File: config.mk
export PLATFORM = ihp-sg13g2
export DESIGN_NAME = fractal_dispatcher
export DESIGN_NICKNAME = d
export VERILOG_FILES = /design/src/rtl/fractal_dispatcher.sv
export SDC_FILE = /design/constraint.sdc
export NUM_CORES = 2
export LEC_CHECK = 0
export ABC_CLOCK_PERIOD_IN_PS = 8600
export BUFFER_PORTS_ARGS = -buffer_cell sg13g2_buf_1
export CORE_ASPECT_RATIO = 1.5
export CORE_MARGIN = 20
export CORE_UTILIZATION = 60
export DETAILED_ROUTE_END_ITERATION = 10
export HOLD_SLACK_MARGIN = 0.02
export MAX_ROUTING_LAYER = Metal4
export PLACE_DENSITY_LB_ADDON = 0.25
export SKIP_CTS_REPAIR_TIMING = 1
export SYNTH_ARGS = -nofsm -noshare
export SYNTH_HDL_FRONTEND = slang
export SYNTH_SLANG_ARGS = --single-unit
File: constraint.sdc
create_clock -name clk_i -period 8.6 [get_ports clk_i]
set_input_delay 0.86 -clock clk_i [delete_from_list [all_inputs] [get_ports clk_i]]
set_output_delay 0.86 -clock clk_i [all_outputs]
set_load 0.01 [all_outputs]
File: src/rtl/fractal_dispatcher.sv
// Raster-order work dispatcher for a pool of fractal cores: issues pixel coordinates
// round-robin to idle cores and retires their iteration counts in strict raster order.
module fractal_dispatcher #(
  parameter int CORE_COUNT     = 9,
  parameter int DATA_WIDTH     = 32,
  parameter int MAX_ITER_WIDTH = 16,
  parameter int X_SIZE         = 640,
  parameter int Y_SIZE         = 480
) (
  input  logic                                 clk_i,
  input  logic                                 rst_i,
  input  logic [DATA_WIDTH-1:0]                cfg_x0_i,
  input  logic [DATA_WIDTH-1:0]                cfg_y0_i,
  input  logic [DATA_WIDTH-1:0]                cfg_step_i,
  input  logic [MAX_ITER_WIDTH-1:0]            cfg_max_iter_i,
  output logic [CORE_COUNT-1:0]                start_o,
  output logic [CORE_COUNT*DATA_WIDTH-1:0]     x0_o,
  output logic [CORE_COUNT*DATA_WIDTH-1:0]     y0_o,
  input  logic [CORE_COUNT*MAX_ITER_WIDTH-1:0] iter_i,
  input  logic [CORE_COUNT-1:0]                done_i,
  output logic                                 pix_valid_o,
  input  logic                                 pix_ready_i,
  output logic [7:0]                           pix_r_o,
  output logic [7:0]                           pix_g_o,
  output logic [7:0]                           pix_b_o,
  output logic                                 pix_sof_o,
  output logic                                 pix_eol_o
);

  localparam int IW = $clog2(CORE_COUNT);
  localparam int XW = $clog2(X_SIZE + 1);
  localparam int YW = $clog2(Y_SIZE + 1);

  logic [IW-1:0]                     ip_q, ip_d, rp_q, rp_d;
  logic [CORE_COUNT-1:0]             busy_q, busy_d;
  logic [CORE_COUNT-1:0]             tag_sof_q, tag_sof_d, tag_eol_q, tag_eol_d;
  logic [CORE_COUNT-1:0]             start_q, start_d, start_dly_q;
  logic [CORE_COUNT*DATA_WIDTH-1:0]  x0_q, x0_d, y0_q, y0_d;
  logic [XW-1:0]                     xi_q, xi_d;
  logic [YW-1:0]                     yi_q, yi_d;
  logic [DATA_WIDTH-1:0]             xc_q, xc_d, yc_q, yc_d;
  logic [DATA_WIDTH-1:0]             lx0_q, lx0_d, step_q, step_d;
  logic [MAX_ITER_WIDTH-1:0]         maxit_q, maxit_d;
  logic                              pv_q, pv_d, sof_q, sof_d, eol_q, eol_d;
  logic [7:0]                        r_q, r_d, g_q, g_d, b_q, b_d;

  logic                              origin, last_x, last_y, issue, retire;
  logic [DATA_WIDTH-1:0]             cur_x, cur_y, cur_step, row_x0;
  logic [CORE_COUNT-1:0]             done_ok;
  logic [MAX_ITER_WIDTH-1:0]         iter;

  always_comb begin
    ip_d      = ip_q;
    rp_d      = rp_q;
    busy_d    = busy_q;
    tag_sof_d = tag_sof_q;
    tag_eol_d = tag_eol_q;
    start_d   = '0;
    x0_d      = x0_q;
    y0_d      = y0_q;
    xi_d      = xi_q;
    yi_d      = yi_q;
    xc_d      = xc_q;
    yc_d      = yc_q;
    lx0_d     = lx0_q;
    step_d    = step_q;
    maxit_d   = maxit_q;
    pv_d      = pv_q;
    sof_d     = sof_q;
    eol_d     = eol_q;
    r_d       = r_q;
    g_d       = g_q;
    b_d       = b_q;

    // Pixel (0,0) takes its origin and step straight from the config inputs,
    // which are latched in the same cycle for the rest of the frame.
    origin   = (xi_q == '0) && (yi_q == '0);
    last_x   = (xi_q == XW'(X_SIZE - 1));
    last_y   = (yi_q == YW'(Y_SIZE - 1));
    cur_x    = origin ? cfg_x0_i   : xc_q;
    cur_y    = origin ? cfg_y0_i   : yc_q;
    cur_step = origin ? cfg_step_i : step_q;
    row_x0   = origin ? cfg_x0_i   : lx0_q;

    // A core's done level is stale during its start pulse and the cycle after.
    done_ok  = done_i & ~start_q & ~start_dly_q;
    issue    = ~busy_q[ip_q];
    retire   = busy_q[rp_q] & done_ok[rp_q] & (~pv_q | pix_ready_i);
    iter     = iter_i[rp_q*MAX_ITER_WIDTH +: MAX_ITER_WIDTH];

    if (issue) begin
      if (origin) begin
        lx0_d   = cfg_x0_i;
        step_d  = cfg_step_i;
        maxit_d = cfg_max_iter_i;
      end
      start_d[ip_q]                         = 1'b1;
      x0_d[ip_q*DATA_WIDTH +: DATA_WIDTH]   = cur_x;
      y0_d[ip_q*DATA_WIDTH +: DATA_WIDTH]   = cur_y;
      busy_d[ip_q]                          = 1'b1;
      tag_sof_d[ip_q]                       = origin;
      tag_eol_d[ip_q]                       = last_x;
      ip_d = (ip_q == IW'(CORE_COUNT - 1)) ? '0 : ip_q + 1'b1;
      if (last_x) begin
        xi_d = '0;
        if (last_y) begin
          yi_d = '0;
        end else begin
          yi_d = yi_q + 1'b1;
          xc_d = row_x0;
          yc_d = cur_y + cur_step;
        end
      end else begin
        xi_d = xi_q + 1'b1;
        xc_d = cur_x + cur_step;
        yc_d = cur_y;
      end
    end

    if (retire) begin
      pv_d         = 1'b1;
      sof_d        = tag_sof_q[rp_q];
      eol_d        = tag_eol_q[rp_q];
      busy_d[rp_q] = 1'b0;
      rp_d = (rp_q == IW'(CORE_COUNT - 1)) ? '0 : rp_q + 1'b1;
      if (iter >= maxit_q) begin
        r_d = '0;
        g_d = '0;
        b_d = '0;
      end else begin
        r_d = iter[7:0];
        g_d = {iter[6:0], 1'b0};
        b_d = ~iter[7:0];
      end
    end else if (pix_ready_i) begin
      pv_d = 1'b0;
    end
  end

  always_ff @(posedge clk_i) begin
    if (rst_i) begin
      ip_q        <= '0;
      rp_q        <= '0;
      busy_q      <= '0;
      tag_sof_q   <= '0;
      tag_eol_q   <= '0;
      start_q     <= '0;
      start_dly_q <= '0;
      x0_q        <= '0;
      y0_q        <= '0;
      xi_q        <= '0;
      yi_q        <= '0;
      xc_q        <= '0;
      yc_q        <= '0;
      lx0_q       <= '0;
      step_q      <= '0;
      maxit_q     <= '0;
      pv_q        <= 1'b0;
      sof_q       <= 1'b0;
      eol_q       <= 1'b0;
      r_q         <= '0;
      g_q         <= '0;
      b_q         <= '0;
    end else begin
      ip_q        <= ip_d;
      rp_q        <= rp_d;
      busy_q      <= busy_d;
      tag_sof_q   <= tag_sof_d;
      tag_eol_q   <= tag_eol_d;
      start_q     <= start_d;
      start_dly_q <= start_q;
      x0_q        <= x0_d;
      y0_q        <= y0_d;
      xi_q        <= xi_d;
      yi_q        <= yi_d;
      xc_q        <= xc_d;
      yc_q        <= yc_d;
      lx0_q       <= lx0_d;
      step_q      <= step_d;
      maxit_q     <= maxit_d;
      pv_q        <= pv_d;
      sof_q       <= sof_d;
      eol_q       <= eol_d;
      r_q         <= r_d;
      g_q         <= g_d;
      b_q         <= b_d;
    end
  end

  assign start_o     = start_q;
  assign x0_o        = x0_q;
  assign y0_o        = y0_q;
  assign pix_valid_o = pv_q;
  assign pix_sof_o   = sof_q;
  assign pix_eol_o   = eol_q;
  assign pix_r_o     = r_q;
  assign pix_g_o     = g_q;
  assign pix_b_o     = b_q;

endmodule

After elaboration in Yosys (flattened, before gate mapping). Index checks and enable logic that the tools add are counted.

Register bits after elaboration: 819. Bits of input ports: 268. Output and inout port bits: 612. Logic and storage cells: 103.

Add/sub/neg operators: 7. $lt $le $gt $ge: 5. Eq/ne operators: 5. Shifts and indexed selects: 4. Multiplexer cells: 37. Bitwise gates (word level): 13. Reductions and logical operators: 10.

Operators by type and width (count): bitwise mux 288 bit (2); variable part select 32 x 34 -> 288 bit (2); variable shift 32 x 34 -> 288 bit (first input constant) (1); 2-to-1 mux 32 bit (8); variable part select 144 x 9 -> 16 bit (1); adder 32 bit (2); negation 9 -> 34 bit (1); bitwise AND 9 bit (3); 2-to-1 mux 9 bit (3); inverter 9 bit (3); 2-to-1 mux 8 bit (3); binary-select mux 1 bit (select 4 bit) (5); bitwise mux 9 bit (2); >= comparator 16 bit (1); adder 10 x 1 -> 10 bit (second input constant) (1); == test 10 bit (second input constant) (1); logical NOT 10 bit (1); less-than comparator 4 x 5 -> 1 bit (second input constant) (2); 2-to-1 mux 10 bit (1); adder 9 x 1 -> 9 bit (second input constant) (1); == test 9 bit (second input constant) (1); logical NOT 9 bit (1); 2-to-1 mux 1 bit (9); OR 9 bit (1); 14 further kinds (25).

Longest topological paths before layout.
Word-level depth: 8. Depth in mapped cells: 26. Mapped depth without buffers: 17.

Least setup slack after synthesis. OpenSTA, ideal clock, no wires.

Path kind: input-to-reg. From: input cfg_step_i[0]. To: register yc_q[31]. Library setup time: 0.128 ns. Arrival: 3.240 ns. Data required time: 8.472 ns. Setup slack: 5.232 ns. Stages on the path: 24. Buffers on the path: 7. Cells stage by stage: buf_2 and2_1 buf_1 a221oi_1 o21ai_1 a21o_1 a22oi_1 buf_1 o21ai_1 o21ai_1 buf_4 o21ai_1 buf_4 a221oi_1 buf_2 o21ai_1 a21o_1 a22oi_1 or3_1 buf_4 o21ai_1 nor4_2 mux2_1 o21ai_1.

Longest elaborated chain between the ends: 4.

Ends and longest elaborated chain: from (decl) (line 14) `input logic [DATA_WIDTH-1:0] cfg_step_i,`; 2-to-1 mux 32 bit; adder 32 bit (line 111) `yc_d = cur_y + cur_step;`; 2-to-1 mux 32 bit (line 106) `if (last_y) begin`; 2-to-1 mux 32 bit (line 104) `if (last_x) begin`; to (signal assigned) (line 177) `yc_q <= yc_d;`; to (decl) (line 41) `logic [DATA_WIDTH-1:0] xc_q, xc_d, yc_q, yc_d;`.

No other way between the ends. The select of a mux whose other input is x is not followed. A chain may end at the register's enable or synchronous reset.

Worst setup path in the final report.
From: register yi_q[6]. To: register yc_q[31].

Longest elaborated chain between the ends: 6. Elaborated cells on any way between the ends: 10. Those cells by class: add/sub (1); eq/ne (2); mux (4); reduce/logical (3).

Ends and longest elaborated chain: from (decl) (line 40) `logic [YW-1:0] yi_q, yi_d;`; from (signal assigned) (line 175) `yi_q <= yi_d;`; logical NOT 9 bit (line 77) `origin = (xi_q == '0) && (yi_q == '0);`; logical AND 1 bit (line 77); 2-to-1 mux 32 bit (on tied branches); adder 32 bit (line 111); 2-to-1 mux 32 bit (line 106); 2-to-1 mux 32 bit (line 104).

Several ways; a longest one is shown, not always the timed one. The select of a mux whose other input is x is not followed.

==> results.toml <==
[sta]
finalHoldViolCount = 0
rsz0062_at_grt = "no"
fin_tns_setup_ps = 0
skew_ps = 22.8
worstMarginPinSlew_ps = 854
relSlewSlack_pct = 65.9
timing.hold.ws_ps = 285
drv_fanout = 1
min_period_ps = 4330
drv_slew = 0
fmax_mhz = 231
setup_viol = 0
finalCritPeriodShare_pct = 50.4

[setup_path]
cp.arrival_ps = 4570
end_kind = "flip-flop"
cp.required_ps = 8830
worstSetupStartpointType = "flip-flop"
critPathKind = "reg -> reg"
crit_fanout = 8

[pwr]
switchingPower_mw = 4.77
p_leak_nw = 2670
switching_share_pct = 33.3
p_per_area_nw_per_um2 = 149
p_total_mw = 14.3
power_frac_comb_pct = 34.0
p_clk_share_pct = 23.5
ir_drop_v = 0.00363
p_int_mw = 9.54
power_frac_seq_pct = 42.5

[placed_design]
gp_congestion = 0.769
port-buffer-count = 878
dp_hpwl_um = 198000

[die]
n_tap_cell = 0
rows = 117
boundaryPins = 880
dieArea_um2 = 163000
die_y_um = 485
start_util_pct = 60.5
die_w_um = 337
core-area_um2 = 131000

[global_routing]
grt_use_metal4_pct = 1.62
antenna_found_initial = 1
grtUsageTotal_pct = 25.8
grt_busiest_layer = "Metal2"
grt_use_metal3_pct = 28.9
grt_pass1_wl_um = 344000
overflow = 0
grt_max_degree = 17
use_metal2_pct = 46.1
first_global_vias = 40600

[route]
routed-via-count = 44400
first_iter_violations = 4220
wl_per_cell_um = 35.5
viasPerCell = 6.45
postRouteAntennaNets = 0
wl_um = 245000
drtPass1Iterations = 5
drc = 0

[status]
violations = "fanout limit"
status = "complete, but fails checks"

[clock_tree]
cts_tree = "done"
clk_latency_ps = 370
cts_buffer_depth = 3
htreeDepth = 4
numCtsBuffers = 119
cts.sinks = 811
cts_root_buf = "buf_16"
cts.reportedPaths.clkPinSlew_ps = 30

[layout]
syn_to_final_growth_pct = 21.5
drive_gt1_share_pct = 2.25
nets = 7143
mostFrequentLayoutCell = "buf_1"
post-route-util_pct = 73.5
antenna_cells = 0
layout_common_cells = "buf_1 (1,472), dfrbpq_1 (811), tiehi (811), nand2_1 (763), a21oi_1 (640)"

[min_path]
hp-class = "reg -> reg"

[synthesis]
synth_comb_area_leader = "simple AND/OR/NAND/NOR gates"
ys_seq_elements = 811
yosysWarnings = 1
netlist_area_um2 = 79200
synthMuxAreaShare_pct = 3.82
ys_types = 38
synth_xor_area_share_pct = 2.78
yosys.area_share.simple_pct = 24.5
synthCells = 5130
synth_seq_area_share_pct = 50.1
syn_area_per_cell_um2 = 15.4
synth_compound_area_share_pct = 11.5

[run]
maxCapViolCount = 0
==> kinds of logic after synthesis <==
family,count (synthesis)
mux,123
xor+xnor,152
compound gates,942
buf+inv,724
other cells,2
simple gates,2376
flops,811
==> through the flow <==
| stage | worst slack [ps] | std cells | area [µm²] |
|---|---|---|---|
| CTS | 4370 | 6884 | 96300 |
| detailed placement | 4400 | 6754 | 90400 |
| global route | 3970 | 6884 | 96300 |
| finish | 4270 | 6884 | 96300 |
| floorplan | 5230 | 5940 | 85100 |
| global placement | 4480 | 6754 | 90400 |
==> layer usage <==
layer | wire [µm] | share of wire [%]
Metal2 | 113000 | 46
Metal3 | 108000 | 44
Metal4 | 23500 | 9.6
Metal5 | 0 | 0
==> power by group through the flow <==
stage / clock, mW / sequential [mW] / combinational [mW]
2_1_floorplan: 0 / 6.02 / 3.27
3_3_place_gp: 0 / 6.10 / 4.63
3_5_place_dp: 0 / 6.12 / 4.70
4_1_cts: 3.34 / 6.08 / 4.74
5_1_grt: 3.47 / 6.12 / 5.25
6_report: 3.36 / 6.09 / 4.86
==> cell usage after synthesis, drive strengths merged <==
master | n | share of area [%]
nand3 | 470 | 5.4
mux4 | 40 | 1.9
a21o | 58 | 0.93
nand2b | 31 | 0.35
tiehi | 1 | 0.0092
inv | 66 | 0.45
a22oi | 47 | 0.64
dfrbpq | 811 | 50
buf | 658 | 6.8
nand4 | 24 | 0.33
nand2 | 767 | 7.0
or2 | 30 | 0.34
a21oi | 648 | 7.5
or3 | 8 | 0.13
and4 | 6 | 0.11
mux2 | 83 | 1.9
nor2b | 22 | 0.25
xnor2 | 110 | 2.0
nand3b | 14 | 0.22
tielo | 1 | 0.0092
nor4 | 29 | 0.49
or4 | 5 | 0.092
a221oi | 37 | 0.68
nor3 | 265 | 3.0
xor2 | 42 | 0.77
and2 | 67 | 0.77
nor2 | 625 | 5.7
and3 | 13 | 0.21
o21ai | 152 | 1.7
==> layout make-up <==
class                           count  area, µm²
Sequential cell                   811      39700
Fill cell                        6026      34700
Multi-Input combinational cell   3593      33700
Timing Repair Buffer             1472      10700
Clock buffer                      130       5900
Tie cell                          812       5890
Inverter                           66        359
==> flip-flops by register name, indices dropped and copies added (netlist names), 8 cells and up <==
signal       flops
xi_q            10
step_q          32
y0_o           288
pix_r_o          8
busy_q           9
tag_eol_q        9
x0_o           288
yc_q            32
tag_sof_q        9
start_o          9
lx0_q           32
start_dly_q      9
yi_q             9
xc_q            32
maxit_q         16
pix_b_o          8
==> path summary, 6_finish.rpt <==
path | from | end | slack, ps | cells after the start
setup reg to reg | yi_q[6]$_SDFFE_PP0P_ | yc_q[31]$_SDFFE_PP0P_ | 4270 | 21
hold / removal | pix_r_o[7]$_SDFFE_PP0P_ | pix_r_o[7]$_SDFFE_PP0P_ | 290 | 2
hold reg to reg | pix_r_o[7]$_SDFFE_PP0P_ | pix_r_o[7]$_SDFFE_PP0P_ | 290 | 2
setup / recovery | yi_q[6]$_SDFFE_PP0P_ | yc_q[31]$_SDFFE_PP0P_ | 4270 | 21
==> worst max-delay path: stages (launching register included) <==
cell and delay, ps:
dfrbpq_1 230, nor4_2 190, nand3_1 320, nor2_2 250, buf_1 200, buf_1 220
buf_1 190, buf_1 200, and2_1 140, a22oi_1 160, o21ai_1 190, o21ai_1 210
o21ai_1 300, a221oi_1 230, o21ai_1 230, a21o_1 190, a22oi_1 100, nor2_1 110
a221oi_1 120, nor4_2 180, mux2_1 190, o21ai_1 40
No activity file was read; power rests on OpenSTA's default activity.
